[config.mk]
export PLATFORM = asap7
export DESIGN_NAME = mux_demux_sched_2
export DESIGN_NICKNAME = d
export VERILOG_FILES = /design/src/rtl/mux_demux_sched_2.sv
export SDC_FILE = /design/constraint.sdc
export NUM_CORES = 1
export LEC_CHECK = 0
export ABC_AREA = 1
export BUFFER_PORTS_ARGS = -buffer_cell BUFx2_ASAP7_75t_R
export CAP_MARGIN = 20
export CORE_UTILIZATION = 50
export CORNER = TC
export DETAILED_ROUTE_END_ITERATION = 6
export GPL_ROUTABILITY_DRIVEN = 1
export GPL_TIMING_DRIVEN = 0
export PLACE_DENSITY_LB_ADDON = 0.15
export REMOVE_ABC_BUFFERS = 1
export SYNTH_ARGS = -nofsm -noshare
export SYNTH_HDL_FRONTEND = slang
export SYNTH_SLANG_ARGS = --single-unit
[constraint.sdc]
# times in ps, capacitances in fF
create_clock -name clk -period 250 [get_ports clk]
set_input_delay 37.5 -clock clk [delete_from_list [all_inputs] [get_ports clk]]
set_output_delay 37.5 -clock clk [all_outputs]
set_load 5 [all_outputs]
[src/rtl/mux_demux_sched_2.sv]
// Two-lane round-robin issue scheduler in front of the shared 2:1 mux / 1:2 demux path.
// Registers sel/path_inp, tracks in-flight ops with a LAT+1 tag pipe, holds results under valid/ready.
module mux_demux_sched_2 #(
    parameter int ID    = 1,
    parameter int WIDTH = 2,
    parameter int LAT   = 0
) (
    input  logic                  clk,
    input  logic                  rst,
    input  logic [1:0]            in_valid,
    input  logic [1:0][WIDTH-1:0] in_data,
    output logic [1:0]            in_ready,
    output logic                  sel,
    output logic [1:0][WIDTH-1:0] path_inp,
    input  logic [1:0][WIDTH-1:0] path_outp,
    output logic [1:0]            out_valid,
    output logic [1:0][WIDTH-1:0] out_data,
    input  logic [1:0]            out_ready
);

    // ID has no function; an out-of-range parameter set shows up as this named block in the netlist.
    if (ID < 0 || LAT < 0 || LAT > 8) begin : g_param_out_of_range
    end

    logic                  sel_q, sel_d;
    logic [1:0][WIDTH-1:0] path_inp_q, path_inp_d;
    logic [1:0]            out_valid_q, out_valid_d;
    logic [1:0][WIDTH-1:0] out_data_q, out_data_d;
    logic                  last_q, last_d;
    logic [LAT:0]          tag_v_q, tag_v_d;
    logic [LAT:0]          tag_lane_q, tag_lane_d;

    logic [1:0] inflight;
    logic [1:0] busy;
    logic [1:0] elig;
    logic [1:0] grant;
    logic       issue;
    logic       issue_lane;
    logic       cap_v;
    logic       cap_lane;

    always_comb begin
        inflight = '0;
        for (int i = 0; i <= LAT; i++) begin
            if (tag_v_q[i]) begin
                inflight[tag_lane_q[i]] = 1'b1;
            end
        end
    end

    // A slot being drained this cycle is already free, so a lane can re-issue on its drain cycle.
    always_comb begin
        busy       = inflight | (out_valid_q & ~out_ready);
        elig       = in_valid & ~busy;
        grant      = (elig == 2'b11) ? (last_q ? 2'b01 : 2'b10) : elig;
        in_ready   = rst ? 2'b00 : grant;
        issue      = |in_ready;
        issue_lane = in_ready[1];
    end

    always_comb begin
        sel_d      = sel_q;
        path_inp_d = path_inp_q;
        last_d     = last_q;
        if (issue) begin
            sel_d                  = issue_lane;
            path_inp_d[issue_lane] = in_data[issue_lane];
            last_d                 = issue_lane;
        end
    end

    always_comb begin
        tag_v_d       = '0;
        tag_lane_d    = '0;
        tag_v_d[0]    = issue;
        tag_lane_d[0] = issue_lane;
        for (int i = 1; i <= LAT; i++) begin
            tag_v_d[i]    = tag_v_q[i-1];
            tag_lane_d[i] = tag_lane_q[i-1];
        end
    end

    always_comb begin
        cap_v       = tag_v_q[LAT];
        cap_lane    = tag_lane_q[LAT];
        out_valid_d = out_valid_q & ~out_ready;
        out_data_d  = out_data_q;
        for (int l = 0; l < 2; l++) begin
            if (cap_v && (cap_lane == 1'(l))) begin
                out_valid_d[l] = 1'b1;
                out_data_d[l]  = path_outp[l];
            end
        end
    end

    always_ff @(posedge clk) begin
        if (rst) begin
            sel_q       <= 1'b0;
            path_inp_q  <= '0;
            out_valid_q <= '0;
            out_data_q  <= '0;
            last_q      <= 1'b1;
            tag_v_q     <= '0;
            tag_lane_q  <= '0;
        end else begin
            sel_q       <= sel_d;
            path_inp_q  <= path_inp_d;
            out_valid_q <= out_valid_d;
            out_data_q  <= out_data_d;
            last_q      <= last_d;
            tag_v_q     <= tag_v_d;
            tag_lane_q  <= tag_lane_d;
        end
    end

    assign sel       = sel_q;
    assign path_inp  = path_inp_q;
    assign out_valid = out_valid_q;
    assign out_data  = out_data_q;

endmodule
==> results.py, run 1 <==
metrics = {
    "floorplanning": {
        "core_area_um2": 21.3,
        "dieHeight_um": 6.69,
        "start_util": 0.516,
        "die_x_um": 6.69,
        "die_area_um2": 44.8,
        "fp-row-count": 17,
        "ioPinCount": 27,
    },
    "detailed_routing": {
        "route.m4.wl_um": 17,
        "drtIter0Drc": 7,
        "dr_total_vias": 767,
        "m2_length_um": 63,
        "wl_m3_um": 91,
        "drc": 0,
        "first_pass_iters": 2,
        "wire_per_inst_um": 1.12,
        "ant_nets": 0,
        "via_per_inst": 4.65,
        "drt-total-wl_um": 185,
    },
    "sta": {
        "final.min_clock_period_ps": 282,
        "tightest_slew_ps": 45.6,
        "min_period_over_period": 1.13,
        "report.final.slew_viol_count": 0,
        "rsz0062_at_grt": "yes",
        "setup_tns_ps": -60.1,
        "max_freq_ghz": 3.54,
        "finalSetupViolations": 2,
        "slew_headroom": 0.857,
        "final-hold-violation-count": 0,
        "fin_skew_ps": 2.80,
        "setup_ws_ps": -32.2,
        "timing.hold.ws_ps": 16.9,
    },
    "global_route": {
        "grt-ovfl-total": 0,
        "grt_pass1_vias": 786,
        "grt_start_max_net_pins": 9,
        "grt_pass1_wl_um": 306,
        "track_usage": 0.0570,
    },
    "cells_and_area": {
        "final_core_util": 0.739,
        "fillCellCount": 122,
        "final_common_cell": "BUFx2",
        "diodes": 0,
        "nets": 146,
        "finalNonFillerCells": 165,
        "syn_to_final_growth_pct": 43.0,
        "drive_above_1_share": 0.580,
        "layout_common_cells": "27 x BUFx2, 19 x INVx1, 16 x BUFx3",
        "fin_area_um2": 15.7,
    },
    "critical_path": {
        "arrival_ps": 245,
        "reg2reg_depth": 8,
        "critPathCapture": "in_ready[1]",
        "path_cells": "INVx3 > NAND2x2 > NAND2x2 > NOR2x2 > NAND2x2 > NAND2x2 > INVx2 > BUFx6f",
        "cp-start-kind": "flop",
        "cp_data_required_time_ps": 213,
        "crit_start": "cap_v$_SDFF_PP0_",
        "critPathKind": "reg2out",
        "reg2reg_to": "path_inp[0]$_SDFFE_PP0P_",
        "r2r-start": "cap_lane$_SDFF_PP0_",
        "end_kind": "primary output",
        "max_stage_delay_ps": 75,
        "cp_slowest_cell": "DFFHQNx2",
        "crit_path_frequent_cell": "NAND2x2",
        "r2r_slack_ps": 17,
        "worst-path-max-fanout": 3,
    },
    "worst_hold_path": {
        "hold_path_class": "in2reg",
    },
    "status": {
        "violations": "negative setup slack",
        "run_status": "finished, violations left",
    },
    "clock_network": {
        "cts_max_level": 1,
        "numCtsBuffers": 3,
        "cts-root-buf": "BUFx2",
        "cts.clk_slew.worst_paths_ps": 27,
        "hold_buffers": 0,
        "cts_tree": "built",
        "cts_buffer_depth": 2,
        "cts.sinks": 14,
        "clkLatencyLatePin_ps": 43,
    },
    "synth": {
        "ys_ff_latch": 14,
        "netlist_instances": 86,
        "ys_seq_area_frac": 0.371,
        "synth_warnings": 1,
        "syn_area_per_cell_um2": 0.128,
        "synth.distinct_cells": 19,
        "syn-cell-area_um2": 11.0,
    },
    "power_and_ir_drop": {
        "leakagePower_nw": 14.0,
        "finalPower_uw": 172,
        "powerDensity_nw_per_um2": 10900,
        "vdd_drop_max_mv": 4.49,
    },
    "placed_design": {
        "pre_cts_ws_ps": -15.7,
        "place_area_um2": 13.8,
        "place.gp.congestion": 0.474,
        "io_buffers": 26,
        "dp_hpwl_um": 143,
        "placed_cells": 145,
    },
    "job": {
        "drv_cap": 0,
    },
}
==> registers in the layout, indices dropped and copies added (netlist names) <==
register	flops
path_inp	4
cap_v	1
last_q	1
cap_lane	1
sel	1
out_valid	2
out_data	4
==> synth_stat cells, drive strengths merged <==
cell type / instances / area share
BUF: 1 / 0.0079
INV: 26 / 0.12
AND2: 2 / 0.016
NOR2: 7 / 0.077
DFFHQN: 14 / 0.37
NAND2: 16 / 0.17
OA211: 4 / 0.042
NAND3: 1 / 0.026
OAI21: 2 / 0.021
OA21: 1 / 0.0093
OR3: 4 / 0.032
NOR3: 4 / 0.070
AOI21: 4 / 0.042
==> cells by family after synthesis <==
logic type / share of synthesized area
buffers and inverters: 0.123
flip-flops: 0.371
AND/OR/NAND/NOR: 0.391
AO/OA/AOI/OAI: 0.115
==> power by group <==
group          total [mW]  internal (mW)  switching [mW]
logic              0.0537         0.0237          0.0300
clock network      0.0419         0.0196          0.0223
registers          0.0760         0.0724         0.00353
==> routing by layer <==
layer / track usage / vias to the layer above / share of wire
M6: 0 / 0 / 0
M4: 0.0311 / 17 / 0.092
M3: 0.117 / 35 / 0.49
M5: 0.0378 / 0 / 0.070
M2: 0.0953 / 373 / 0.34
M1: - / 342 / -
M7: 0 / - / 0
==> worst max-delay path, delay by kind of cell (launching register included) <==
| family | cells | cell delay, ps |
|---|---|---|
| buf+inv | 3 | 41 |
| flops | 1 | 75 |
| simple gates | 5 | 83 |
==> what timing repair did <==
item                                    in CTS  in global routing
endpoints found under the setup margin       2                  2
pin swaps                                    8                  7
gates resized for setup                      5                  5
setup buffers                                6                 10
cloned                                       0                  0
==> worst min path at each step <==
stage | from | endpoint | cells past startpoint
floorplan | rst | path_inp[2]$_SDFFE_PP0P_ | 1
global placement | sel$_SDFFE_PP0P_ | sel$_SDFFE_PP0P_ | 2
detailed placement | sel$_SDFFE_PP0P_ | sel$_SDFFE_PP0P_ | 2
CTS | rst | path_inp[2]$_SDFFE_PP0P_ | 2
global route | rst | path_inp[2]$_SDFFE_PP0P_ | 2
finish | rst | path_inp[2]$_SDFFE_PP0P_ | 2
==> cell type report <==
cell class                 count  area (um2)  share of cell area
sequential                    14        4.11               0.261
tap                           34       0.991              0.0630
multi-input combinational     45        5.57               0.354
clock buffer                   4       0.335              0.0213
timing repair buffer          42        3.44               0.219
inverter                      26        1.30              0.0824
No activity file was read; power rests on OpenSTA's default activity.
==> run 2: changes to the inputs <==
- GPL_TIMING_DRIVEN: 0 -> not set
==> run 2 against run 1 <==
The run still ends with negative setup slack unresolved. Worst hold slack improved by 7.5 ps. Critical path depth unchanged. Combinational power about the same. Cell area decreased by 0.56%. Total power decreased by 0.71%. Highest routed layer unchanged. Die area unchanged. Critical path type unchanged. Clock power decreased by 2%.
==> results.py, run 2 (same netlist as run 1, synthesis figures left out) <==
metrics = {
    "global_route": {
        "grt_pass1_vias": 827,
        "grt_pass1_wl_um": 318,
        "grt-ovfl-total": 0,
        "grt_start_max_net_pins": 9,
        "track_usage": 0.0567,
    },
    "detailed_routing": {
        "drtIter0Drc": 1,
        "ant_nets": 0,
        "via_per_inst": 4.62,
        "route.m4.wl_um": 15,
        "highest_layer": "M5",
        "drt-total-wl_um": 177,
        "wl_m3_um": 81,
        "wire_per_inst_um": 1.08,
        "dr_total_vias": 758,
        "m2_length_um": 65,
        "drc": 0,
        "first_pass_iters": 2,
    },
    "placed_design": {
        "io_buffers": 26,
        "pre_cts_ws_ps": 4.69,
        "placed_cells": 149,
        "place.gp.congestion": 0.474,
        "dp_hpwl_um": 149,
        "place_area_um2": 14.2,
    },
    "critical_path": {
        "cp-start-kind": "flop",
        "critPathKind": "reg2out",
        "worst-path-max-fanout": 3,
        "critPathTopFamily": "simple AND/OR/NAND/NOR gates",
        "arrival_ps": 238,
        "cp_slowest_cell": "DFFHQNx1",
        "cp_data_required_time_ps": 213,
        "max_stage_delay_ps": 73,
        "end_kind": "primary output",
        "path_cells": "INVx3 > NAND2x2 > NAND2x2 > NOR2x2 > NAND2x2 > NAND2x2 > INVx2 > BUFx6f",
        "crit_path_frequent_cell": "NAND2x2",
        "path_buf_inv": 3,
    },
    "floorplanning": {
        "core_area_um2": 21.3,
        "ioPinCount": 27,
        "die_area_um2": 44.8,
        "fp-row-count": 17,
        "die_x_um": 6.69,
        "start_util": 0.516,
        "dieHeight_um": 6.69,
    },
    "cells_and_area": {
        "layout_common_cells": "27 x BUFx2, 19 x INVx1, 14 x DFFHQNx1, 14 x BUFx3",
        "multi_input_area_um2": 5.57,
        "finalNonFillerCells": 164,
        "diodes": 0,
        "fillCellCount": 129,
        "drive_above_1_share": 0.562,
        "final_common_cell": "BUFx2",
        "syn_to_final_growth_pct": 42.3,
        "nets": 145,
        "fin_area_um2": 15.7,
        "final_core_util": 0.735,
        "regArea_um2": 4.08,
    },
    "worst_hold_path": {
        "hold_path_class": "in2reg",
    },
    "clock_network": {
        "clkLatencyLatePin_ps": 42,
        "cts.clk_slew.worst_paths_ps": 26,
        "cts.sinks": 14,
        "cts-root-buf": "BUFx2",
        "cts_buffer_depth": 2,
        "numCtsBuffers": 3,
        "cts_max_level": 1,
        "cts_tree": "built",
    },
    "sta": {
        "setup_ws_ps": -25.7,
        "timing.hold.ws_ps": 24.4,
        "fin_skew_ps": 2.85,
        "setup_tns_ps": -50.5,
        "tightest_slew_ps": 53.3,
        "final.min_clock_period_ps": 276,
        "report.final.slew_viol_count": 0,
        "final-hold-violation-count": 0,
        "finalSetupViolations": 2,
        "max_freq_ghz": 3.63,
        "rsz0062_at_grt": "yes",
        "slew_headroom": 0.834,
        "min_period_over_period": 1.10,
    },
    "power_and_ir_drop": {
        "vdd_drop_max_mv": 3.94,
        "powerDensity_nw_per_um2": 10900,
        "finalPower_uw": 170,
        "leakagePower_nw": 13.8,
    },
    "status": {
        "run_status": "finished, violations left",
        "violations": "negative setup slack",
    },
    "job": {
        "drv_cap": 0,
    },
}
## run 2: timing repair
item,4_1_cts,5_1_grt
setup buffers,7,4
hold buffers,0,0
pin swaps,8,9
setup endpoints to repair,2,2
cloned,0,0
gates resized for setup,5,4
## run 2: area by class of cell
type / count / share of cell area
Timing Repair Buffer: 41 / 0.216
Sequential cell: 14 / 0.261
Clock buffer: 4 / 0.0214
Inverter: 26 / 0.0829
Tap cell: 34 / 0.0633
Multi-Input combinational cell: 45 / 0.356
## run 2: power breakdown
part / total (mW) / internal (mW) / leakage [nW] / switching (mW)
Combinational: 0.0536 / 0.0237 / 10.3 / 0.0299
Clock: 0.0410 / 0.0196 / 0.341 / 0.0214
Sequential: 0.0756 / 0.0722 / 3.13 / 0.00341
## run 2: final timing paths
check,startpoint,end,slack [ps],cells after the start
hold reg to reg,sel$_SDFFE_PP0P_,sel$_SDFFE_PP0P_,64,2
setup / recovery,cap_v$_SDFF_PP0_,in_ready[1],-26,8
setup reg to reg,cap_v$_SDFF_PP0_,path_inp[0]$_SDFFE_PP0P_,2,9
hold / removal,path_outp[0],out_data[0]$_SDFFE_PP0P_,24,2
## run 2: routing by layer
layer,global-route usage,up-vias
M1,-,340
M2,0.108,370
M3,0.107,33
M4,0.0282,15
M5,0.0378,0
M6,0,0
M7,0,-
==> run 3: changes to the inputs <==
- SKIP_LAST_GASP: not set -> 1
==> run 3 against run 2 <==
The run still ends with negative setup slack unresolved. Clock power hardly changed. Highest routed layer unchanged. Die area unchanged. Flip-flop and latch count did not move. Sequential share of layout area barely moved. Largest power group unchanged. Global-route usage unchanged.
==> results.py, run 3 (same netlist as run 1, synthesis figures left out) <==
metrics = {
    "sta": {
        "min_period_over_period": 1.10,
        "rsz0062_at_grt": "yes",
        "fin_skew_ps": 2.83,
        "setup_ws_ps": -25.7,
        "final-hold-violation-count": 0,
        "max_freq_ghz": 3.63,
        "final.min_clock_period_ps": 276,
        "tightest_slew_ps": 53.3,
        "setup_tns_ps": -50.3,
        "report.final.slew_viol_count": 0,
        "finalSetupViolations": 2,
        "slew_headroom": 0.834,
    },
    "critical_path": {
        "end_kind": "primary output",
        "arrival_ps": 238,
        "critPathKind": "reg2out",
        "cp_data_required_time_ps": 213,
        "cp-start-kind": "flop",
        "worst-path-max-fanout": 3,
    },
    "placed_design": {
        "pre_cts_ws_ps": 4.69,
        "io_buffers": 26,
        "dp_hpwl_um": 149,
        "place.gp.congestion": 0.474,
    },
    "clock_network": {
        "numCtsBuffers": 3,
        "cts.clk_slew.worst_paths_ps": 26,
        "cts.sinks": 14,
        "clkLatencyLatePin_ps": 42,
        "cts_buffer_depth": 2,
        "cts-root-buf": "BUFx2",
        "hold_buffers": 0,
        "cts_max_level": 1,
        "cts_tree": "built",
    },
    "floorplanning": {
        "start_util": 0.516,
        "die_area_um2": 44.8,
        "ioPinCount": 27,
        "die_x_um": 6.69,
        "dieHeight_um": 6.69,
        "fp-row-count": 17,
        "core_area_um2": 21.3,
    },
    "detailed_routing": {
        "via_per_inst": 4.63,
        "drtIter0Drc": 1,
        "first_pass_iters": 2,
        "drt-total-wl_um": 178,
        "drc": 0,
        "dr_total_vias": 759,
        "ant_nets": 0,
        "wire_per_inst_um": 1.09,
    },
    "cells_and_area": {
        "fillCellCount": 129,
        "nets": 145,
        "final_common_cell": "BUFx2",
        "layout_common_cells": "27 x BUFx2, 19 x INVx1, 15 x BUFx3",
        "syn_to_final_growth_pct": 42.0,
        "diodes": 0,
        "drive_above_1_share": 0.562,
    },
    "job": {
        "drv_cap": 0,
    },
    "global_route": {
        "grt_pass1_vias": 827,
        "grt-ovfl-total": 0,
        "track_usage": 0.0567,
        "grt_start_max_net_pins": 9,
        "grt_pass1_wl_um": 318,
    },
    "worst_hold_path": {
        "hold_path_class": "in2reg",
    },
    "status": {
        "violations": "negative setup slack",
        "run_status": "finished, violations left",
    },
    "power_and_ir_drop": {
        "finalPower_uw": 170,
        "powerDensity_nw_per_um2": 10900,
        "leakagePower_nw": 13.7,
        "vdd_drop_max_mv": 3.94,
    },
}
[run 3: changes by cell type in the layout (fill, tap and decap cells not counted)]
cell / change
BUFx3: +1
BUFx4f: -1
[run 3: metal layers]
metal	share of wire	wire length, um	GRT usage	vias to the layer above
M1	-	-	-	340
M2	0.36	64	0.108	366
M3	0.46	81	0.107	38
M4	0.090	16	0.0282	15
M5	0.084	15	0.0378	0
M6	0	0	0	0
M7	0	0	0	-
[run 3: power breakdown]
part	switching (mW)	internal, mW	total, mW
clock network	0.0214	0.0196	0.0410
registers	0.00341	0.0722	0.0756
logic	0.0299	0.0236	0.0535
total	0.0547	0.115	0.170
[run 3: worst paths after layout]
check | end | slack (ps) | start | cells past startpoint
max | in_ready[1] | -26 | cap_v$_SDFF_PP0_ | 8
min | out_data[0]$_SDFFE_PP0P_ | 24 | path_outp[0] | 2
max reg2reg | path_inp[0]$_SDFFE_PP0P_ | 2 | cap_v$_SDFF_PP0_ | 9
min reg2reg | sel$_SDFFE_PP0P_ | 64 | sel$_SDFFE_PP0P_ | 2
[run 3: worst max-delay path, cell delays in order (launching register included)]
cell,delay [ps]
DFFHQNx1,73
INVx3,16
NAND2x2,12
NAND2x2,17
NOR2x2,19
NAND2x2,18
NAND2x2,12
INVx2,9
BUFx6f,18
[run 3: repair_timing]
action | CTS | global route
setup buffers | 7 | 4
pin swaps | 8 | 9
setup endpoints to repair | 2 | 2
gates resized for setup | 5 | 3
cloned | 0 | 0
[run 3: cell type report]
class / instances / area (um2) / share of cell area
multi-input cells: 45 / 5.57 / 0.356
flip-flops and latches: 14 / 4.08 / 0.261
repair buffers: 41 / 3.35 / 0.215
inverters: 26 / 1.30 / 0.0830
well taps: 34 / 0.991 / 0.0634
clock buffers: 4 / 0.335 / 0.0215
[run 3: through the flow]
| stage | cell area (um2) | instances | hold WS [ps] | utilization |
|---|---|---|---|---|
| 2_1_floorplan | 10.9 | 85 | 32.2 | - |
| 6_report | 15.6 | 164 | 24.4 | 0.733 |
| 3_3_place_gp | 14.2 | 149 | 63.0 | 0.664 |
| 5_1_grt | 15.6 | 164 | 23.6 | 0.733 |
| 3_5_place_dp | 14.2 | 149 | 63.5 | 0.664 |
| 4_1_cts | 15.2 | 160 | 23.8 | 0.713 |
